This design was run with a modified .lib file in place of the original IHP SG13G2 PDK's. Gate delays, capacitances and power were changed (see the excerpt below), so these are not the results of the original IHP SG13G2. The PDK's .lef, .gds and wire RC files are unchanged.

--- src/rtl/definitions_pkg.sv ---
// Shared definitions for the image link controller: frame marker bytes,
// command/status bit positions and the link FSM state type.
// Optional build macro: IMG_LINK_CKSUM_EN adds the checksum trailer state.
package definitions_pkg;

   // Frame marker bytes
   localparam logic [7:0] IMG_HDR = 8'hA5;
   localparam logic [7:0] IMG_EOF = 8'h5A;

   // Command byte fields; bits [7:4] are reserved and ignored
   localparam int CMD_KERNEL_BIT = 0;
   localparam int CMD_FILL_LSB   = 1;
   localparam int CMD_FILL_MSB   = 2;
   localparam int CMD_BYPASS_BIT = 3;

   // Status byte bit positions; the upper nibble is always zero
   localparam int STAT_ONE_BIT  = 0;
   localparam int STAT_OVF_BIT  = 1;
   localparam int STAT_XTRA_BIT = 2;
   localparam int STAT_TO_BIT   = 3;

   typedef enum logic [2:0] {
      ST_IDLE,
      ST_CMD,
      ST_STREAM,
      ST_FLUSH,
      ST_TRAIL,
      ST_STAT
`ifdef IMG_LINK_CKSUM_EN
      ,
      ST_CKS
`endif
   } link_state_t;

   // Assemble the status byte from the sticky frame flags
   function automatic logic [7:0] status_byte(input logic to_flag,
                                              input logic xtra_flag,
                                              input logic ovf_flag);
      logic [7:0] s;
      s                = '0;
      s[STAT_ONE_BIT]  = 1'b1;
      s[STAT_OVF_BIT]  = ovf_flag;
      s[STAT_XTRA_BIT] = xtra_flag;
      s[STAT_TO_BIT]   = to_flag;
      return s;
   endfunction

endpackage

--- src/rtl/img_link_fifo.sv ---
// Synchronous first-word-fall-through FIFO buffering processed pixels on
// their way to the UART TX side. DEPTH must be a power of two.
// A push while full is accepted only when a pop frees a slot in the same cycle.
module img_link_fifo #(
   parameter int WIDTH = 8,
   parameter int DEPTH = 16
) (
   input  logic             clk,
   input  logic             rstN,
   input  logic             clear,
   input  logic             push,
   input  logic [WIDTH-1:0] wdata,
   input  logic             pop,
   output logic [WIDTH-1:0] rdata,
   output logic             full,
   output logic             empty
);

   localparam int AW = $clog2(DEPTH);

   logic [WIDTH-1:0] mem [DEPTH];
   logic [AW:0]      wr_ptr;
   logic [AW:0]      rd_ptr;
   logic             do_push;
   logic             do_pop;

   // Extra pointer MSB distinguishes full from empty when the indices match
   assign empty   = (wr_ptr == rd_ptr);
   assign full    = (wr_ptr[AW] != rd_ptr[AW]) && (wr_ptr[AW-1:0] == rd_ptr[AW-1:0]);
   assign do_pop  = pop && !empty;
   assign do_push = push && (!full || do_pop);
   assign rdata   = mem[rd_ptr[AW-1:0]];

   // Storage write
   // NOTE: the data array has no reset; occupancy is defined by the pointers alone.
   always_ff @(posedge clk) begin
      if (do_push) begin
         mem[wr_ptr[AW-1:0]] <= wdata;
      end
   end

   // Pointer update, with a synchronous clear that discards all contents
   // NOTE: sequential state is always assigned with non-blocking <= so every
   // register samples values from before the clock edge.
   always_ff @(posedge clk or negedge rstN) begin
      if (!rstN) begin
         wr_ptr <= '0;
         rd_ptr <= '0;
      end else if (clear) begin
         wr_ptr <= '0;
         rd_ptr <= '0;
      end else begin
         if (do_push) wr_ptr <= wr_ptr + (AW+1)'(1);
         if (do_pop)  rd_ptr <= rd_ptr + (AW+1)'(1);
      end
   end

endmodule

--- src/rtl/image_link_ctrl.sv ---
// Frame-level controller between the UART byte stream and the edge core.
// Parses HDR/CMD, streams IMG_W*IMG_H pixels to the core (or a bypass path
// straight into the output FIFO), drains the FIFO to UART TX under
// back-pressure and closes the frame with EOF and a status byte.
// Optional build macro: IMG_LINK_CKSUM_EN appends an XOR checksum of all
// transmitted pixels after the status byte.
module image_link_ctrl #(
   parameter int PIX_W       = 8,
   parameter int IMG_W       = 64,
   parameter int IMG_H       = 64,
   parameter int OBUF_DEPTH  = 16,
   parameter int TIMEOUT_CYC = 65535
) (
   input  logic             clk,
   input  logic             rstN,
   input  logic [PIX_W-1:0] rx_data,
   input  logic             rx_valid,
   output logic [PIX_W-1:0] core_pix,
   output logic             core_pix_valid,
   output logic             kernel_select,
   output logic [1:0]       fill_select,
   input  logic [PIX_W-1:0] core_out,
   input  logic             core_out_valid,
   output logic [PIX_W-1:0] tx_data,
   output logic             tx_wr,
   input  logic             tx_full,
   output logic             busy
);

   import definitions_pkg::*;

   localparam int N      = IMG_W * IMG_H;
   localparam int CNT_W  = $clog2(N + 1);
   localparam int IDLE_W = $clog2(TIMEOUT_CYC + 1);

   link_state_t       state;
   logic [CNT_W-1:0]  in_cnt;
   logic [CNT_W-1:0]  out_cnt;
   logic [IDLE_W-1:0] idle_cnt;
   logic              bypass;
   logic              to_flag;
   logic              xtra_flag;
   logic              ovf_flag;
`ifdef IMG_LINK_CKSUM_EN
   logic [PIX_W-1:0]  cksum;
`endif

   logic             accept_st;
   logic             src_valid;
   logic [PIX_W-1:0] src_data;
   logic             out_req;
   logic             room;
   logic             flush_done;
   logic             timeout_hit;
   logic             fifo_push;
   logic             fifo_pop;
   logic             fifo_clear;
   logic [PIX_W-1:0] fifo_rdata;
   logic             fifo_full;
   logic             fifo_empty;

   // Output pixels are taken from the core, or from RX directly in bypass,
   // only while the frame body is in flight; surplus ones just raise XTRA.
   assign accept_st   = (state == ST_STREAM) || (state == ST_FLUSH);
   assign src_valid   = bypass ? ((state == ST_STREAM) && rx_valid) : core_out_valid;
   assign src_data    = bypass ? rx_data : core_out;
   assign out_req     = accept_st && src_valid;
   assign room        = (out_cnt < CNT_W'(N));
   assign fifo_pop    = accept_st && !fifo_empty && !tx_full;
   assign fifo_push   = out_req && room && (!fifo_full || fifo_pop);
   assign flush_done  = (state == ST_FLUSH) && (out_cnt == CNT_W'(N)) && fifo_empty;
   assign timeout_hit = (state == ST_FLUSH) && !flush_done
                        && (idle_cnt == IDLE_W'(TIMEOUT_CYC));
   assign fifo_clear  = ((state == ST_CMD) && rx_valid) || timeout_hit;

   img_link_fifo #(
      .WIDTH (PIX_W),
      .DEPTH (OBUF_DEPTH)
   ) u_fifo (
      .clk   (clk),
      .rstN  (rstN),
      .clear (fifo_clear),
      .push  (fifo_push),
      .wdata (src_data),
      .pop   (fifo_pop),
      .rdata (fifo_rdata),
      .full  (fifo_full),
      .empty (fifo_empty)
   );

   // Link FSM with all outputs, counters and sticky flags registered
   always_ff @(posedge clk or negedge rstN) begin
      if (!rstN) begin
         state          <= ST_IDLE;
         in_cnt         <= '0;
         out_cnt        <= '0;
         idle_cnt       <= '0;
         bypass         <= 1'b0;
         to_flag        <= 1'b0;
         xtra_flag      <= 1'b0;
         ovf_flag       <= 1'b0;
         core_pix       <= '0;
         core_pix_valid <= 1'b0;
         kernel_select  <= 1'b0;
         fill_select    <= '0;
         tx_data        <= '0;
         tx_wr          <= 1'b0;
         busy           <= 1'b0;
`ifdef IMG_LINK_CKSUM_EN
         cksum          <= '0;
`endif
      end else begin
         core_pix_valid <= 1'b0;
         tx_wr          <= 1'b0;

         // FIFO drain to TX; only possible in STREAM/FLUSH
         if (fifo_pop) begin
            tx_wr   <= 1'b1;
            tx_data <= fifo_rdata;
`ifdef IMG_LINK_CKSUM_EN
            cksum   <= cksum ^ fifo_rdata;
`endif
         end

         // An accepted output pixel counts even when the full FIFO drops it
         if (out_req) begin
            if (room) begin
               out_cnt <= out_cnt + CNT_W'(1);
               if (fifo_full && !fifo_pop) ovf_flag <= 1'b1;
            end else begin
               xtra_flag <= 1'b1;
            end
         end

         case (state)
            ST_IDLE: begin
               if (rx_valid && (rx_data == PIX_W'(IMG_HDR))) begin
                  state <= ST_CMD;
                  busy  <= 1'b1;
               end
            end

            ST_CMD: begin
               if (rx_valid) begin
                  kernel_select <= rx_data[CMD_KERNEL_BIT];
                  fill_select   <= rx_data[CMD_FILL_MSB:CMD_FILL_LSB];
                  bypass        <= rx_data[CMD_BYPASS_BIT];
                  in_cnt        <= '0;
                  out_cnt       <= '0;
                  idle_cnt      <= '0;
                  to_flag       <= 1'b0;
                  xtra_flag     <= 1'b0;
                  ovf_flag      <= 1'b0;
`ifdef IMG_LINK_CKSUM_EN
                  cksum         <= '0;
`endif
                  state         <= ST_STREAM;
               end
            end

            ST_STREAM: begin
               if (rx_valid) begin
                  if (!bypass) begin
                     core_pix       <= rx_data;
                     core_pix_valid <= 1'b1;
                  end
                  in_cnt <= in_cnt + CNT_W'(1);
                  if (in_cnt == CNT_W'(N - 1)) state <= ST_FLUSH;
               end
            end

            ST_FLUSH: begin
               if (src_valid) begin
                  idle_cnt <= '0;
               end else if (idle_cnt != IDLE_W'(TIMEOUT_CYC)) begin
                  idle_cnt <= idle_cnt + IDLE_W'(1);
               end
               if (flush_done) begin
                  state <= ST_TRAIL;
               end else if (timeout_hit) begin
                  to_flag <= 1'b1;
                  state   <= ST_TRAIL;
               end
            end

            ST_TRAIL: begin
               if (!tx_full) begin
                  tx_wr   <= 1'b1;
                  tx_data <= PIX_W'(IMG_EOF);
                  state   <= ST_STAT;
               end
            end

            ST_STAT: begin
               if (!tx_full) begin
                  tx_wr   <= 1'b1;
                  tx_data <= PIX_W'(status_byte(to_flag, xtra_flag, ovf_flag));
`ifdef IMG_LINK_CKSUM_EN
                  state   <= ST_CKS;
`else
                  state   <= ST_IDLE;
                  busy    <= 1'b0;
`endif
               end
            end

`ifdef IMG_LINK_CKSUM_EN
            ST_CKS: begin
               if (!tx_full) begin
                  tx_wr   <= 1'b1;
                  tx_data <= cksum;
                  state   <= ST_IDLE;
                  busy    <= 1'b0;
               end
            end
`endif

            default: begin
               state <= ST_IDLE;
               busy  <= 1'b0;
            end
         endcase
      end
   end

endmodule
--- config.mk ---
export PLATFORM = ihp-sg13g2
export DESIGN_NAME = image_link_ctrl
export DESIGN_NICKNAME = d
export VERILOG_FILES = /design/src/rtl/definitions_pkg.sv /design/src/rtl/img_link_fifo.sv /design/src/rtl/image_link_ctrl.sv
export SDC_FILE = /design/constraint.sdc
export NUM_CORES = 1
export LEC_CHECK = 0
export BUFFER_PORTS_ARGS = -buffer_cell sg13g2_buf_4
export CORE_MARGIN = 20
export CORE_UTILIZATION = 60
export CTS_BUF_LIST = sg13g2_buf_8
export DETAILED_ROUTE_END_ITERATION = 16
export LIB_FILES = /design/modified/sg13g2_stdcell_typ_1p20V_25C.lib
export PLACE_DENSITY = 0.86
export SKIP_LAST_GASP = 1
export SLEW_MARGIN = 20
export SYNTH_ARGS = -nofsm -noshare
export SYNTH_HDL_FRONTEND = slang
export SYNTH_SLANG_ARGS = --single-unit
export TNS_END_PERCENT = 50
--- constraint.sdc ---
create_clock -name clk -period 3.8 [get_ports clk]
set_input_delay 0.57 -clock clk [delete_from_list [all_inputs] [get_ports clk]]
set_output_delay 0.57 -clock clk [all_outputs]
set_load 0.01 [all_outputs]
--- ihp-sg13g2_excerpts/config.mk ---
# From ihp-sg13g2/config.mk (excerpt)
# The design's config.mk overrides what is set with ?=.
export DONT_USE_CELLS += \
sg13g2_lgcp_1 \
sg13g2_sighold \
sg13g2_slgcp_1 \
sg13g2_dfrbp_2
export CORE_MARGIN ?= 17.5
export PLACE_DENSITY ?= 0.65
export MIN_ROUTING_LAYER    ?= Metal2
export MAX_ROUTING_LAYER    ?= Metal5
--- ihp-sg13g2_excerpts/tech.lef ---
# From ihp-sg13g2/lef/sg13g2_tech.lef (excerpt)
LAYER Metal2
  TYPE ROUTING ;
  DIRECTION VERTICAL ;
  PITCH 0.48 ;
  WIDTH 0.20 ;
END Metal2
LAYER Metal3
  TYPE ROUTING ;
  DIRECTION HORIZONTAL ;
  PITCH 0.42 ;
  WIDTH 0.20 ;
END Metal3
LAYER Metal4
  TYPE ROUTING ;
  DIRECTION VERTICAL ;
  PITCH 0.48 ;
  WIDTH 0.20 ;
END Metal4
LAYER Metal5
  TYPE ROUTING ;
  DIRECTION HORIZONTAL ;
  PITCH 0.42 ;
  WIDTH 0.20 ;
END Metal5
# From ihp-sg13g2/lef/sg13g2_stdcell.lef (excerpt)
SITE CoreSite
  CLASS CORE ;
  SIZE 0.48 BY 3.78 ;
END CoreSite
--- ihp-sg13g2_excerpts/setRC.tcl ---
# From ihp-sg13g2/setRC.tcl (excerpt)
# kohm/um and pF/um, for estimates until the routed wires are extracted.
set_layer_rc -layer Metal2 -resistance 2.53519E-03 -capacitance 1.69121E-04
set_layer_rc -layer Metal3 -resistance 1.54329E-03 -capacitance 1.82832E-04
set_layer_rc -layer Metal4 -resistance 6.31424E-04 -capacitance 1.66454E-04
set_layer_rc -layer Metal5 -resistance 6.84051E-04 -capacitance 8.57431E-05
set_wire_rc -signal -resistance 2.07259E-03 -capacitance 1.73072E-04
set_wire_rc -clock -resistance 2.48603E-03 -capacitance 1.44812E-04
--- ihp-sg13g2_excerpts/modified/cells.lib ---
/* modified .lib: these are not the original PDK's values */
/* Excerpt of the modified library that the flow read. Cells: for some kinds of gate, the type with
   the most total area after synthesis (run 1). Some cells of the worst setup path after synthesis
   (run 1) are included. Delay tables are given for some arcs of that path, cut to the rows and
   columns near its slews and loads. Where several tables fit an arc's edges, the slowest sets its
   delay; tables that set no delay on this path are left out. Further tables are examples, with
   their first few index points only. Everything else is left out. */
/* /design/modified/sg13g2_stdcell_typ_1p20V_25C.lib (modified) */
library (sg13g2_stdcell_typ_1p20V_25C) {
  delay_model : table_lookup;
  capacitive_load_unit (1,pf);
  leakage_power_unit : "1pW";
  time_unit : "1ns";
  voltage_unit : "1V";
  nom_voltage : 1.2;
  power_lut_template (POWER_7x7ds1) {
    variable_1 : input_transition_time;
    variable_2 : total_output_net_capacitance;
  }
  lu_table_template (TIMING_DELAY_7x7ds1) {
    variable_1 : input_net_transition;
    variable_2 : total_output_net_capacitance;
  }
  power_lut_template (passive_POWER_7x1ds1) {
    variable_1 : input_transition_time;
  }
  cell (sg13g2_a21o_1) {
    area : 12.7008;
    pin (X) {
      direction : "output";
      function : "((A1*A2)+B1)";
      max_capacitance : 0.3;
      timing () {
        related_pin : "A2";
        timing_sense : positive_unate;
        timing_type : combinational;
        when : "!B1";
        cell_fall (TIMING_DELAY_7x7ds1) {
          index_1 ("0.0186, 0.0966, 0.174");
          index_2 ("0.001, 0.0234");
          values ( \
            "0.106586, 0.174935", \
            "0.139712, 0.208759", \
            "0.162766, 0.233271" \
          );
        }
      }
    }
    pin (A1) {
      direction : "input";
      capacitance : 0.00304369;
    }
    pin (A2) {
      direction : "input";
      capacitance : 0.00314422;
    }
    pin (B1) {
      direction : "input";
      capacitance : 0.00294743;
    }
  }
  cell (sg13g2_a21oi_1) {
    area : 9.072;
    cell_leakage_power : 163.702;
    pin (Y) {
      direction : "output";
      function : "!((A1*A2)+B1)";
      max_capacitance : 0.3;
    }
    pin (A1) {
      direction : "input";
      capacitance : 0.00337559;
    }
    pin (A2) {
      direction : "input";
      capacitance : 0.00341543;
    }
    pin (B1) {
      direction : "input";
      capacitance : 0.00322368;
    }
  }
  cell (sg13g2_and2_1) {
    area : 9.072;
    cell_leakage_power : 188.526;
    pin (X) {
      direction : "output";
      function : "(A*B)";
      max_capacitance : 0.3;
      timing () {
        related_pin : "A";
        timing_sense : positive_unate;
        timing_type : combinational;
        cell_rise (TIMING_DELAY_7x7ds1) {
          index_1 ("0.0186, 0.0966, 0.174");
          index_2 ("0.001, 0.0234");
          values ( \
            "0.0629826, 0.128328", \
            "0.0935628, 0.159833", \
            "0.11363, 0.180685" \
          );
        }
      }
    }
    pin (A) {
      direction : "input";
      capacitance : 0.00264426;
    }
    pin (B) {
      direction : "input";
      capacitance : 0.00263756;
    }
  }
  cell (sg13g2_buf_1) {
    area : 7.2576;
    cell_leakage_power : 155.547;
    pin (X) {
      direction : "output";
      function : "A";
      max_capacitance : 0.3;
      internal_power () {
        related_pin : "A";
        rise_power (POWER_7x7ds1) {
          index_1 ("0.0186, 0.0966, 0.174");
          index_2 ("0.001, 0.0234, 0.039");
          values ( \
            "0.00514298, 0.00551198, 0.0055025", \
            "0.00489874, 0.0052012, 0.00527032", \
            "0.00493294, 0.00515481, 0.00516257" \
          );
        }
      }
    }
    pin (A) {
      direction : "input";
      capacitance : 0.00201442;
    }
  }
  cell (sg13g2_buf_8) {
    area : 23.5872;
    pin (X) {
      direction : "output";
      function : "A";
      max_capacitance : 2.4;
      timing () {
        related_pin : "A";
        timing_sense : positive_unate;
        timing_type : combinational;
        cell_rise (TIMING_DELAY_7x7ds1) {
          index_1 ("0.0186, 0.0966");
          index_2 ("0.001, 0.1872");
          values ( \
            "0.045255, 0.104256", \
            "0.0758796, 0.135833" \
          );
        }
        cell_fall (TIMING_DELAY_7x7ds1) {
          index_1 ("0.0186, 0.0966");
          index_2 ("0.001, 0.1872, 0.312");
          values ( \
            "0.051063, 0.104153, 0.133085", \
            "0.0811604, 0.13523, 0.16421" \
          );
        }
      }
    }
    pin (A) {
      direction : "input";
      capacitance : 0.00762354;
    }
  }
  cell (sg13g2_dfrbpq_1) {
    area : 48.9888;
    cell_leakage_power : 347.151;
    pin (Q) {
      direction : "output";
      function : "IQ";
      max_capacitance : 0.3;
      timing () {
        related_pin : "CLK";
        timing_sense : non_unate;
        timing_type : rising_edge;
        cell_rise (TIMING_DELAY_7x7ds1) {
          index_1 ("0.0186, 0.0966, 0.174");
          index_2 ("0.001, 0.0234, 0.039");
          values ( \
            "0.110982, 0.157305, 0.188059", \
            "0.137657, 0.184388, 0.215225", \
            "0.155882, 0.202527, 0.233356" \
          );
        }
      }
    }
    pin (CLK) {
      direction : "input";
      capacitance : 0.00240962;
      internal_power () {
        rise_power (passive_POWER_7x1ds1) {
          index_1 ("0.0186, 0.0966, 0.174");
          values ( \
            "0.013698, 0.013219, 0.0132518" \
          );
        }
      }
    }
    pin (D) {
      direction : "input";
      capacitance : 0.00123507;
    }
    pin (RESET_B) {
      direction : "input";
      capacitance : 0.00442539;
    }
    ff (IQ,IQN) {
      clear : "RESET_B'";
      clocked_on : "CLK";
      next_state : "D";
    }
  }
  cell (sg13g2_inv_1) {
    area : 5.4432;
    cell_leakage_power : 41.5821;
    pin (Y) {
      direction : "output";
      function : "!(A)";
      max_capacitance : 0.3;
      timing () {
        related_pin : "A";
        timing_sense : negative_unate;
        timing_type : combinational;
        cell_rise (TIMING_DELAY_7x7ds1) {
          index_1 ("0.0186, 0.0966");
          index_2 ("0.001, 0.0234");
          values ( \
            "0.0141896, 0.0585789", \
            "0.027485, 0.0878915" \
          );
        }
      }
    }
    pin (A) {
      direction : "input";
      capacitance : 0.00306817;
    }
  }
  cell (sg13g2_mux2_1) {
    area : 18.144;
    cell_leakage_power : 169.974;
    pin (X) {
      direction : "output";
      function : "(!S*A0)+(S*A1)";
      max_capacitance : 0.3;
      timing () {
        related_pin : "S";
        timing_sense : negative_unate;
        timing_type : combinational;
        when : "(A0 * !A1)";
        cell_fall (TIMING_DELAY_7x7ds1) {
          index_1 ("0.174, 0.3294, 0.6408");
          index_2 ("0.001, 0.0234");
          values ( \
            "0.15268, 0.204731", \
            "0.176788, 0.228913", \
            "0.212049, 0.264193" \
          );
        }
      }
      internal_power () {
        related_pin : "S";
        rise_power (POWER_7x7ds1) {
          index_1 ("0.0186, 0.0966");
          index_2 ("0.001, 0.0234, 0.039");
          values ( \
            "0.0142505, 0.0148481, 0.0148912", \
            "0.0141071, 0.0146744, 0.0147661" \
          );
        }
      }
    }
    pin (A0) {
      direction : "input";
      capacitance : 0.00236347;
    }
    pin (A1) {
      direction : "input";
      capacitance : 0.00245192;
    }
    pin (S) {
      direction : "input";
      capacitance : 0.00429276;
    }
  }
  cell (sg13g2_nand2_1) {
    area : 7.2576;
    cell_leakage_power : 59.3093;
    pin (Y) {
      direction : "output";
      function : "!(A*B)";
      max_capacitance : 0.3;
    }
    pin (A) {
      direction : "input";
      capacitance : 0.00337654;
    }
    pin (B) {
      direction : "input";
      capacitance : 0.0034844;
    }
  }
  cell (sg13g2_nand3b_1) {
    area : 12.7008;
    pin (Y) {
      direction : "output";
      function : "!(!A_N*B*C)";
      max_capacitance : 0.3;
      timing () {
        related_pin : "C";
        timing_sense : negative_unate;
        timing_type : combinational;
        cell_fall (TIMING_DELAY_7x7ds1) {
          index_1 ("0.0186, 0.0966");
          index_2 ("0.001, 0.0234");
          values ( \
            "0.043369, 0.141344", \
            "0.0613596, 0.163405" \
          );
        }
      }
    }
    pin (A_N) {
      direction : "input";
      capacitance : 0.0026004;
    }
    pin (B) {
      direction : "input";
      capacitance : 0.00347852;
    }
    pin (C) {
      direction : "input";
      capacitance : 0.00349811;
    }
  }
  cell (sg13g2_nor2_1) {
    area : 7.2576;
    cell_leakage_power : 82.9235;
    pin (Y) {
      direction : "output";
      function : "!(A+B)";
      max_capacitance : 0.3;
    }
    pin (A) {
      direction : "input";
      capacitance : 0.00361841;
    }
    pin (B) {
      direction : "input";
      capacitance : 0.00347368;
    }
  }
  cell (sg13g2_nor2_2) {
    area : 10.8864;
    pin (Y) {
      direction : "output";
      function : "!(A+B)";
      max_capacitance : 0.3;
      timing () {
        related_pin : "B";
        timing_sense : negative_unate;
        timing_type : combinational;
        cell_rise (TIMING_DELAY_7x7ds1) {
          index_1 ("0.0186, 0.0966, 0.174");
          index_2 ("0.0234, 0.039, 0.0648");
          values ( \
            "0.0754811, 0.110181, 0.167018", \
            "0.101264, 0.136743, 0.193979", \
            "0.122826, 0.161443, 0.220255" \
          );
        }
      }
    }
    pin (A) {
      direction : "input";
      capacitance : 0.00690595;
    }
    pin (B) {
      direction : "input";
      capacitance : 0.00666914;
    }
  }
  cell (sg13g2_o21ai_1) {
    area : 9.072;
    cell_leakage_power : 91.1808;
    pin (Y) {
      direction : "output";
      function : "!((A1+A2)*B1)";
      max_capacitance : 0.3;
      timing () {
        related_pin : "A1";
        timing_sense : negative_unate;
        timing_type : combinational;
        cell_rise (TIMING_DELAY_7x7ds1) {
          index_1 ("0.0186, 0.0966");
          index_2 ("0.001, 0.0234");
          values ( \
            "0.0554784, 0.18561", \
            "0.0791391, 0.212507" \
          );
        }
      }
    }
    pin (A1) {
      direction : "input";
      capacitance : 0.00286582;
    }
    pin (A2) {
      direction : "input";
      capacitance : 0.00283951;
    }
    pin (B1) {
      direction : "input";
      capacitance : 0.00272819;
    }
  }
  cell (sg13g2_or3_1) {
    area : 12.7008;
    cell_leakage_power : 142.65;
    pin (X) {
      direction : "output";
      function : "(A+B+C)";
      max_capacitance : 0.3;
      timing () {
        related_pin : "A";
        timing_sense : positive_unate;
        timing_type : combinational;
        cell_rise (TIMING_DELAY_7x7ds1) {
          index_1 ("0.0186, 0.0966");
          index_2 ("0.001, 0.0234, 0.039");
          values ( \
            "0.0619741, 0.126909, 0.168871", \
            "0.101224, 0.166538, 0.208461" \
          );
        }
      }
    }
    pin (A) {
      direction : "input";
      capacitance : 0.00238669;
    }
    pin (B) {
      direction : "input";
      capacitance : 0.00232542;
    }
    pin (C) {
      direction : "input";
      capacitance : 0.00221083;
    }
  }
  cell (sg13g2_tiehi) {
    area : 7.2576;
    cell_leakage_power : 44.1302;
    pin (L_HI) {
      direction : "output";
      function : "1";
    }
  }
  cell (sg13g2_xnor2_1) {
    area : 14.5152;
    cell_leakage_power : 177.238;
    pin (Y) {
      direction : "output";
      function : "!(A^B)";
      max_capacitance : 0.3;
      timing () {
        related_pin : "A";
        timing_sense : non_unate;
        timing_type : combinational;
        cell_rise (TIMING_DELAY_7x7ds1) {
          index_1 ("0.0186, 0.0966");
          index_2 ("0.001, 0.0234, 0.039");
          values ( \
            "0.0369893, 0.126762, 0.187916", \
            "0.0557177, 0.148636, 0.210038" \
          );
        }
      }
    }
    pin (A) {
      direction : "input";
      capacitance : 0.00646506;
    }
    pin (B) {
      direction : "input";
      capacitance : 0.00585156;
    }
  }
}
The following results are with the modified .lib, not the original.
; ---- Use of the excerpt's cells after synthesis (run 1)
[synth_cells_by_type]
columns = cell, count, area_um2
row1 = dfrbpq_1, 209, 10238.7
row2 = mux2_1, 164, 2975.6
row3 = buf_1, 63, 457.2
row4 = nor2_1, 58, 420.9
row5 = o21ai_1, 43, 390.1
row6 = a21oi_1, 41, 372.0
row7 = xnor2_1, 21, 304.8
row8 = nand2_1, 36, 261.3
row9 = inv_1, 22, 119.8
row10 = buf_8, 4, 94.3
row11 = and2_1, 10, 90.7
row12 = or3_1, 7, 88.9
row13 = a21o_1, 6, 76.2
row14 = nand3b_1, 5, 63.5
row15 = nor2_2, 1, 10.9
row16 = tiehi, 1, 7.3
row17 = other types (22), 193, 2779.1
row18 = total, 884, 18751.3

; ---- Worst setup path after synthesis (run 1), arc by arc
; No wires, ideal clock.
[synth_path_start]
path_kind = input -> register
port_arrival_ns = 0.5700
[synth_arcs]
columns = cell, arc, edge_in_out, input_slew_ns, load_pF, arc_delay_ns
row1 = buf_8, A->X, rise->rise, 0.0000, 0.0196, 0.0438
row2 = nand3b_1, C->Y, rise->fall, 0.0182, 0.0065, 0.0672
row3 = a21o_1, A2->X, fall->fall, 0.0585, 0.0032, 0.1301
row4 = buf_4, A->X, fall->fall, 0.0300, 0.0205, 0.0660
row5 = nor2_2, B->Y, fall->rise, 0.0251, 0.0408, 0.1163
row6 = nand2b_2, B->Y, rise->fall, 0.1400, 0.0075, 0.0535
row7 = buf_8, A->X, fall->fall, 0.0399, 0.0469, 0.0724
row8 = nor4_2, C->Y, fall->rise, 0.0272, 0.0347, 0.2253
row9 = mux2_1, S->X, rise->fall, 0.2646, 0.0012, 0.1673
[synth_capture]
arrival_time_ns = 1.5118
required_time_ns = 3.7152
setup_slack_ns = 2.2033

The following results are with the modified .lib, not the original.
==> results.md, run 1 <==
- The total negative setup slack is 0 ns.
- The highest cell delay on the worst timing path is between 0.3 and 0.4 ns.
- The multi-input combinational cells in the finished layout cover a total of approximately 7700 um^2.
- Summed over all cells, the static leakage comes to 0.594 uW.
- The count of boundary I/O pins is 43.
- The floorplan step defined a die boundary enclosing 47000 um^2.
- The critical path launch point type is a primary input.
- The final layout contains routed wiring with a total length of 32100 um.
- The detail route stage leaves a number of antenna-violating nets equal to 0.
- Prior to clock tree synthesis, the placed netlist has a worst setup slack of between 1.5 and 2 ns.
- The floorplan row count is 46.
- The count of buffering cells on the critical path with inverters included is 2.
- The first global-routing pass estimated 50300 um of wire.
- The worst min-delay path category is flop to flop.
- The insertion delay of the later-clocked pin in the worst-skew pair is 0.21 ns.
- The starting utilization of the core area is 61.2%.
- The largest voltage drop on the vdd net is 2.50 mV.
- The clock-pin slew on the worst setup and hold paths is ~0.030 ns.
- The initial antenna violation count is 0.
- The quantity of I/O buffers inserted on ports is 42.
- The total global routing track utilization is 9.02%.
- The sort of element at the end of the critical path is a flop.
- The critical path is of the primary input to flop type.
- The normalized max-slew margin is between 70 and 80%.
- The fraction of post-synthesis cell area in the top cell type by area is between 50% and 60%.
- The maximum operating frequency is 0.573 GHz.
- The via count of the first global-routing pass is 7107.
- The congestion estimate from routability-driven global placement came to 0.484.
- The well-tap cell count is 0.
- The post-synthesis instance area is 18800 um^2.
- The proportion of layout cells with a drive suffix above 1 is 8.49%.
- The H-tree depth is 2.
- The number of antenna diodes in the final layout is 0.
- The slowest stage of the critical path belongs to the cell nor4_2.
- The run finished with clean final reports.
- After synthesis, the netlist uses 38 different library cells.
- The power per cell area is 319 nW/um^2.
- The number of synthesis warnings is 1.
- The clock tree from TritonCTS is done.
- The fill cell total of the finished layout is 1335.
- Clock tree synthesis selected as its root buffer the cell buf_8.
- Detailed placement finished with a half-perimeter wire length of 23700 um.
- After the last flow step, the layout net total stands at 1092.
- The signal on the critical path passes through buf_4 -> nand3b_1 -> a21o_1 -> nor2_2 -> buf_1 -> nand2_2 -> nor4_2 -> mux2_1.
- Across the routed clock network, the largest skew measured is approximately 0.0067 ns.
- The area taken by flip-flops and latches is 10200 um^2.
- Dividing the detail-routed via count by the number of cells gives around 6.5.
- Clock tree synthesis inserted a total of 32 buffers.
- The register bit count reported by yosys is 209.
- The remaining routing DRC violations is 0.
- In the post-synthesis netlist, the biggest area contributors are dfrbpq_1 (55%), mux2_1 (16%), mux4_1 (4.9%).
- Gates resized during post-CTS repair numbered 0.
- The number of pins with negative max-slew slack in the final report is 0.
- The mean cell area of the mapped netlist is around 21 um^2.
- After synthesis, flip-flops and latches occupy between 50% and 60% of the total area.
- CTS saw 209 sinks.
- Setup repair after global routing left no endpoint under its margin.
- The setup violation total in the final timing report is 0.
- The data required time at the worst endpoint is 3.92 ns.
- The buffers inserted during post-CTS setup optimization is 0.
- Once layout is complete, the cells apart from fillers number 1072.
- After clock tree synthesis, the flow added hold-fix buffers numbering 0.
- Synthesis handed over a netlist of 884 instances.
- Counting tap cells, the placed design contains a total of 1037 instances.
- Of all cell types, the one taking the most synthesized area is dfrbpq_1.
- The data arrival time at the worst-slack endpoint is between 1.5 and 2 ns.
- The final number of hold-violating endpoints came to 0.
- The floorplan step defined a core boundary enclosing 30600 um^2.
- The actual slew at the worst max-slew pin is 0.541 ns.
- The number of detailed-route iterations in the first pass is 5.
- Max-cap violations in this run came to 0.
- The family with the most delay on the worst path is simple AND/OR/NAND/NOR gates.
- The max-fanout violation count is 0.
- The total number of vias is 6985.
- For the finished layout, the period the worst path requires is ~1.7 ns.
- The floorplan die height is 217 um.
- The dominant register cell in the synthesized netlist is dfrbpq_1.
- The aggregate global routing overflow is 0.
- The biggest fanout along the worst timing path is 8.
- Counting along the longest clock path gives a buffer depth of 3.
- Entering global routing, the biggest net connects 9 pins.
- The worst path uses between 40% and 50% of the clock period.
- The iteration-0 DRC count of the detailed router is 337.
- In this run the horizontal extent of the chip is 217 um.
- The post-synthesis to final-layout area growth is 11.2%.
- After detailed routing, the average wire length per cell comes to about 30 um.
- The final worst slack is 2.05 ns.
[metrics by stage]
step                      cell area [um^2]  hold slack (ns)  total power (uW)  util, %
after CTS                            20900            0.210              6640     68.1
after global placement               20100            0.198              5540     65.5
after detailed placement             20100            0.199              5580     65.5
after floorplan                      19700            0.190              5230        -
after global routing                 20900            0.225              6840     68.1
final                                20900            0.212              6650     68.1
[cell families (layout without fill, tap and decap cells)]
family	count (synthesis)	in the layout	synth area share, %
other cells	1	128	0.0387
compound gates	111	111	5.80
xor+xnor	34	34	2.63
simple gates	236	236	11.8
flops	209	209	54.6
buf+inv	105	166	4.41
mux	188	188	20.7
[path summary, 6_finish.rpt]
path                                 start               end  slack [ns]  depth (start not counted)
worst min register to register  tx_data[7]        tx_data[7]        0.21                          2
min in group asynchronous             rstN         in_cnt[3]        0.52                          1
max in group asynchronous             rstN       idle_cnt[9]        2.78                          4
worst max register to register    state[2]  u_fifo.mem[1][7]        2.25                          8
worst min-delay path            tx_data[7]        tx_data[7]        0.21                          2
worst max-delay path              rx_valid  u_fifo.mem[1][7]        2.05                          8
[cells in the mapped netlist (20+ instances only)]
cell type and count:
mux2_1 164, o21ai_1 43, nor2_1 58, nand2_1 36, inv_1 22, xnor2_1 21
buf_1 63, mux4_1 24, a21oi_1 41, nand3_1 26, dfrbpq_1 209, nor3_1 20
[power breakdown]
group,switching [uW],internal (uW)
registers,146,4240
clock network,498,581
logic,534,648
[tightest hold or removal path: stages (launching register included)]
cell and delay, ns:
dfrbpq_1 0.12, nand3_1 0.03, o21ai_1 0.03
[sequential cells by signal, summed over array words and instances (netlist names)]
signal          count
kernel_select       1
tx_wr               1
xtra_flag           1
to_flag             1
core_pix_valid      1
fill_select         2
core_pix            8
ovf_flag            1
idle_cnt           16
state               3
bypass              1
out_cnt            13
tx_data             8
busy                1
u_fifo.mem        128
u_fifo.rd_ptr       5
u_fifo.wr_ptr       5
in_cnt             13
[final cells by class]
cell class / instances / area share, %
Inverter: 22 / 0.574
Sequential cell: 209 / 49.1
Multi-Input combinational cell: 569 / 36.8
Clock buffer: 33 / 3.73
Clock inverter: 2 / 0.0870
Timing Repair Buffer: 109 / 5.25
Tie cell: 128 / 4.45
[cell usage in the layout, fill, tap and decap left out, types with 6 or more instances in the layout]
cell type  Yosys  routed
nand2b_1      12      12
o21ai_1       43      43
buf_8          4      33
nor3_1        20      20
nor2b_1       14      14
a21o_1         6       6
buf_1         63      67
xor2_1        13      13
nand4_1       11      11
nor4_1        10      10
nand3_1       26      26
nand2_1       36      36
xnor2_1       21      21
a21oi_1       41      41
mux4_1        24      24
buf_4          2      42
and2_1        10      10
a22oi_1       15      15
or3_1          7       7
tiehi          1     128
mux2_1       164     164
nor2_1        58      58
inv_1         22      22
dfrbpq_1     209     209
[routing by layer]
layer   track usage, %  wire (um)  part of all wire (%)  vias up
Metal5               0          3                0.0093        -
Metal4          0.0374       1010                   3.1        2
Metal1               -          -                     -     3567
Metal3            13.3      13300                    41      201
Metal2            24.0      17800                    55     3215
(Power assumes the default switching activity.)
==> inputs of run 2 (changes only) <==
Clock period 3.8 ns to 1.7 ns, I/O delays scaled along.
The following results are with the modified .lib, not the original.
==> run 2 against run 1 <==
Compared with the run above: sequential power is 120% higher; final area is 0.40% higher; count of clock-buffer cells in the layout stayed put; flip-flop and latch count stayed put; clock power is 120% higher; global-route usage hardly changed; critical endpoint is now u_fifo.mem[8][1]; total power is 120% higher; final cell count is 0.93% higher; register-to-register slack worse by 1.9 ns; largest power group unchanged; worst hold slack worse by 0.0077 ns; critical path type is now flop to flop.
==> results.md, run 2 (same netlist as run 1, synthesis figures left out) <==
- After detailed routing, the wire length on Metal2 is between 15000 and 20000 um.
- In this run the worst path has a maximum fanout of 8.
- The tightest min-delay check is of the primary input to async pin type.
- CTS built an H-tree with a depth of 2.
- Based on the critical path, the design can be clocked at up to 0.715 GHz.
- After clock tree synthesis, the setup repair step added 0 buffers.
- The floorplan die height is 217 um.
- The start point of the critical path is state[1].
- The total overflow left after global routing is 0.
- The count of buffering cells on the critical path with inverters included is 3.
- Buffers inserted to repair hold after CTS numbered 0.
- Setup violations remaining at the end of the flow were counted as 0.
- Setup repair after global routing left no endpoint under its margin.
- In the final design database the tool counted 1102 nets.
- The initial utilization of the core area, before any placement, comes to 61.2%.
- Measured along the x axis, the die boundary spans between 200 and 250 um.
- In this run the worst setup path terminates at u_fifo.mem[8][1].
- Headroom to the max-slew limit came out at between 80 and 90%.
- The first global-routing pass estimated 49900 um of wire.
- The worst register-to-register path has a setup slack of approximately 0.30 ns.
- The maximum buffer depth of the clock tree is 3.
- The routed design could run at a clock period as short as 1.40 ns.
- The post-route clock period utilization is between 80% and 90%.
- In this run, CTS created clock tree buffers numbering 32.
- Data on the critical path is required at its endpoint by 1.82 ns.
- The critical path launch point type is a flop.
- The max-cap check violation count is 0.
- The floorplan step defined a die boundary enclosing ~47000 um^2.
- The well-tap cell count is 0.
- The cell depth of the worst flop-to-flop path is 9.
- The core footprint is 30600 um^2.
- At the pin with the least slew margin, the transition time is 0.335 ns.
- The sort of element at the end of the critical path is a flop.
- The total negative setup slack is 0 ns.
- The via count of the first global-routing pass was 7107.
- The clock root buffer master is buf_8.
- The iteration-0 DRC count of the detailed router is 413.
- Summed over all nets, wire length on Metal4 after detailed routing comes to between 800 and 900 um.
- 43 I/O pins were placed.
- The signal on the critical path passes through buf_1 -> nand2b_1 -> a21o_1 -> nor2_2 -> nand2b_2 -> buf_1 -> nor4_2 -> buf_1 -> mux2_1.
- The flip-flop count of the largest register after layout is around 130.
- For this run, design rule violations remaining after detail routing come to 0.
- The quantity of I/O buffers inserted on ports is 42.
- The highest-delay cell along the critical path is buf_1.
- The data arrival time at the worst-slack endpoint is approximately 1.5 ns.
- Clock-pin slew was measured on the worst setup and hold paths at 0.02 ns.
- The worst-case IR drop observed on VDD is 10.9 mV.
- After the flow finishes, the layout carries non-filler instances totaling around 1100.
- The clock tree from TritonCTS is done.
- The number of gates on the worst path with buffers counted is 9.
- The pin count of the biggest net entering global routing is 9.
- The floorplan row count is 46.
- The insertion delay of the later-clocked pin in the worst-skew pair is 0.21 ns.
- The count of inserted antenna diode cells is 0.
- In this run the critical register-to-register path is launched from state[1].
- On the worst path, the slowest cell contributes a delay of 0.20 ns.
- Routability-driven placement finished with a final weighted congestion of 0.485.
- Detailed routing inserted a total of between 7000 and 8000 vias.
- Summed over all nets, the half-perimeter wirelength after detailed placement is 24000 um.
- The number of pins with negative max-slew slack in the final report came to 0.
- The setup clock skew after layout is 0.00675 ns.
- The max-fanout violation count is 0.
- The overall routed net length is 32000 um.
- The amount of wire on Metal3 after detailed routing is 13500 um.
- From synthesis to final layout, the design area changed by 11.7%.
- The run finished with clean final reports.
- The count of nets left with antenna violations once routing finished came out at 0.
- The tree built by TritonCTS fans out to 209 sinks.
- The smallest hold slack is 0.205 ns.
- The reg-to-reg critical path endpoint is u_fifo.mem[8][1].
- The routed wire length per instance is 29.6 um.
- The critical path in this run is classified as flop to flop.
- The top cell types in the final layout, fill and taps aside, are dfrbpq_1 (209), mux2_1 (164), tiehi (128).
- The library cell used most frequently in the layout, excluding fill and tap cells, is dfrbpq_1.
- The first detailed-routing pass ran for 4 iterations.
- Global routing used 9.01% of the available tracks across all layers.
- Using the TritonRoute via totals, the vias-per-cell ratio works out to between 6 and 7.
- The initial antenna violation count is 0.
- Of the cells placed in the final design, the portion with a size suffix greater than 1 is around 9%.
- For this design the static power due to leakage is between 0.5 and 0.6 uW.
- Post-CTS repair changed the size of 0 cells.
- Power spread over the standard cell area amounts to 709 nW/um^2.
- The family with the most delay on the worst path is buffers and inverters.
- The final number of hold-violating endpoints is 0.
- By instance count, the cell type seen most on the critical path is buf_1.
- After detailed placement, the design holds a cell count of 1047.
## run 2: area by class of cell
type / count / area (um^2)
multi-input combinational: 569 / 7680
clock buffer: 33 / 778
fill: 1314 / 9690
timing repair buffer: 119 / 1180
sequential: 209 / 10200
clock inverter: 2 / 18.1
inverter: 22 / 120
tie: 128 / 929
## run 2: worst min path at each step
| stage | start | to | slack [ns] | cells after the start |
|---|---|---|---|---|
| after floorplan | in_cnt[12] | in_cnt[12] | 0.19 | 1 |
| final | rstN | in_cnt[4] | 0.20 | 1 |
| after global routing | rstN | in_cnt[3] | 0.18 | 1 |
| after CTS | rstN | in_cnt[4] | 0.19 | 1 |
| after detailed placement | tx_data[7] | tx_data[7] | 0.20 | 2 |
| after global placement | tx_data[7] | tx_data[7] | 0.20 | 2 |
## run 2: through the flow
stage	power, uW	util [%]	setup slack [ns]	instance area [um^2]
after CTS	14800	68.4	0.333	20900
after global routing	15300	68.4	0.219	20900
after detailed placement	12500	65.8	0.264	20100
after global placement	12400	65.8	0.279	20100
after floorplan	11700	-	0.418	19700
final	14800	68.4	0.301	20900
## run 2: power by group
group | switching, uW | total, uW | internal [uW]
combinational | 1170 | 2620 | 1450
clock | 1100 | 2400 | 1300
sequential | 335 | 9820 | 9480
## run 2: layer usage
| metal | up-vias | track usage, % | share of wire [%] |
|---|---|---|---|
| Metal4 | 0 | 0.0841 | 2.6 |
| Metal3 | 159 | 13.4 | 42 |
| Metal1 | 3583 | - | - |
| Metal5 | - | 0 | 0 |
| Metal2 | 3259 | 23.7 | 55 |
==> inputs of run 3 (changes only) <==
Clock period 1.7 ns to 1.4 ns, I/O delays scaled along.
The following results are with the modified .lib, not the original.
==> run 3 against run 2 <==
Compared with the run above: clock power grew 21%; die area did not move; count of clock-buffer cells in the layout did not move; global-route usage barely moved; maximum frequency is 6.7% higher.
==> results.md, run 3 (same netlist as run 1, synthesis figures left out) <==
- The run finished with clean final reports.
- The routed wire length per instance is 29.0 um.
- During placement, the flow inserted port buffers numbering 42.
- Dividing total power by cell area gives a power density of roughly 850 nW/um^2.
- The die covers about 47000 um^2.
- The aggregate global routing overflow is 0.
- The tightest min-delay check is of the primary input to async pin type.
- The final critical path takes up 93.6% of the cycle.
- The iteration-0 DRC count of the detailed router is around 360.
- The sequential share of power is 66.2%.
- The overall routed net length is 32000 um.
- The total non-filler cell area in the finished layout is 21100 um^2.
- The first global-routing pass estimated 50300 um of wire.
- Leaving out fill and tap cells, the most frequent cell in the layout is dfrbpq_1.
- Compared with the post-synthesis result, the final layout area differs by 12.7%.
- Clock-pin slew was measured on the worst setup and hold paths at 0.02 ns.
- In this run the power spent charging and discharging nets is approximately 3100 uW.
- The clock root buffer master is buf_8.
- The share of power burned in combinational logic is 17.7%.
- Across the run, the number of max-cap violations was 0.
- The analysis attributes to cell leakage a power of between 0.5 and 0.6 uW.
- Once the floorplan was initialized, standard cells occupied 61.2% of the core.
- Of the total power, the clock network draws approximately 16%.
- In this run the remaining antenna-violating nets after routing total 0.
- The final weighted congestion in routability-driven placement is 0.492.
- The post-route netlist has 9.41% of its cells at a drive strength greater than 1.
- In this run the worst path has a maximum fanout of 8.
- The critical path goes through xnor2_1 -> and4_1 -> buf_1 -> a21oi_2 -> nand2_2 -> nor4_2 -> buf_1 -> mux2_1.
- Across the placement rows, the number of tap cells is 0.
- STA classifies the critical path endpoint as a flop.
- The library cells used most frequently in the layout, excluding fill and tap cells, are dfrbpq_1 (209), mux2_1 (164), tiehi (128).
- In this run switching power makes up about 17% of total power.
- The register with the most flip-flops in the layout has 128 of them.
- Clock skew on the completed layout was measured at approximately 0.0085 ns.
- For the pin with the worst max-slew slack, the measured transition is between 0.3 and 0.4 ns.
- The worst setup path is of the flop to flop kind.
- The worst-case IR drop observed on VDD is between 5 and 6 mV.
- The data required time at the worst endpoint is around 1.5 ns.
- The clock tree from TritonCTS is done.
- The maximum operating frequency is 0.763 GHz.
- From bottom edge to top edge, the die measures 217 um.
- After detailed routing, the number of vias per cell comes to 6.41.
- In this run the deepest clock path goes through 3 buffers.
- The initial antenna violation count came to 0.
- The final number of hold-violating endpoints is 0.
- The post-DP HPWL is 24400 um.
- The die boundary width is 217 um.
- For this run, the post-layout net count is approximately 1100.
- The number of pins with negative max-slew slack in the final report is 0.
- The internal power contribution is roughly 15000 uW.
- Data on the critical path arrives at its endpoint at 1.43 ns.
- The insertion delay of the later-clocked pin in the worst-skew pair is ~0.20 ns.
- The normalized max-slew margin is a little under 90%.
- Setup repair after global routing could not meet its margin everywhere.
- The highest cell delay on the worst timing path is 0.22 ns.
- The floorplan has 46 rows.
- The highest-delay cell along the critical path is dfrbpq_1.
- The via count of the first global-routing pass was 7306.
- The max-fanout violation count is 0.
- Global routing used 9.01% of the available tracks.
- The remaining routing DRC violations is 0.
- Hold is met by 0.163 ns.
- The H-tree was split into 2 levels.
- The core footprint is between 30000 and 40000 um^2.
- After detailed placement, the total cell area comes to 20300 um^2.
- The number of CTS-inserted buffers is 32.
- For this block, the via count after detailed routing is 7085.
- Entering global routing, the biggest net connects 9 pins.
- By instance count, the cell type seen most on the critical path is buf_1.
- Subtracting the final worst setup slack from the clock period gives about 1.3 ns.
- The setup violation total in the final timing report is 0.
- Before antenna repair, the detailed router went through 5 iterations.
- The repair_antennas step left the layout with diodes totalling 0.
- Clock tree synthesis found a total of around 210 sinks.
- During I/O placement, the number of pins put on the boundary was 43.
- STA classifies the critical path startpoint as a flop.
==> run 3: cell count changes in the layout (fill, tap and decap cells not counted) <==
cell	change
or3_1	-1
buf_2	+6
or3_2	+1
inv_2	-1
buf_4	+1
buf_1	+16
inv_1	+1
==> run 3: stage by stage <==
stage / total power (uW) / setup TNS (ns) / utilization (%) / cells / setup slack (ns)
after detailed placement: 15200 / 0 / 66.4 / 1070 / 0.103
after global routing: 18600 / -0.00414 / 69.0 / 1105 / -0.00414
after floorplan: 14200 / 0 / - / 1011 / 0.163
final: 18000 / 0 / 69.0 / 1105 / 0.0895
after CTS: 18000 / 0 / 69.0 / 1105 / 0.0794
after global placement: 15100 / 0 / 66.4 / 1070 / 0.133
==> run 3: repair_timing <==
action / CTS / global route
hold buffers: 0 / 0
gates resized for setup: 0 / 1
endpoints found under the setup margin: 0 / 8
setup buffers: 0 / 0
endpoints found under the hold margin: 0 / 0
==> run 3: power by group through the flow <==
stage / logic [uW] / clock network, uW / registers [uW]
3_3_place_gp: 3120 / 0 / 12000
4_1_cts: 3190 / 2910 / 11900
6_report: 3190 / 2900 / 11900
2_1_floorplan: 2380 / 0 / 11800
3_5_place_dp: 3180 / 0 / 12000
5_1_grt: 3460 / 3140 / 12000
==> run 3: layout make-up <==
class	count	area (um^2)
Timing Repair Buffer	142	1360
Clock inverter	2	16.3
Tie cell	128	929
Clock buffer	33	778
Fill cell	1288	9500
Inverter	22	120
Sequential cell	209	10200
Multi-Input combinational cell	569	7680
==> run 3: worst max-delay path, delay by kind of cell, from the launching register on <==
| kind | cells | cell delay (ns) |
|---|---|---|
| mux | 1 | 0.16 |
| buf+inv | 2 | 0.26 |
| xor+xnor | 1 | 0.09 |
| flops | 1 | 0.22 |
| compound gates | 1 | 0.14 |
| simple gates | 3 | 0.36 |
==> run 3: path summary, 6_finish.rpt <==
check / cells past startpoint / slack (ns) / to / from
setup / recovery: 8 / 0.09 / u_fifo.mem[1][6] / u_fifo.wr_ptr[1]
hold / removal: 1 / 0.16 / in_cnt[4] / rstN
setup reg to reg: 8 / 0.09 / u_fifo.mem[1][6] / u_fifo.wr_ptr[1]
hold reg to reg: 1 / 0.21 / in_cnt[11] / in_cnt[11]
max in group asynchronous: 4 / 0.83 / u_fifo.wr_ptr[1] / rstN
min in group clk: 2 / 0.16 / core_pix[5] / rx_data[5]
==> run 3: per-layer routing <==
layer   GRT usage, %  up-vias  wire (um)
Metal5             0        -         42
Metal4         0.252        4       1350
Metal3          13.3      211      13200
Metal2          23.7     3243      17400
Metal1             -     3627          -
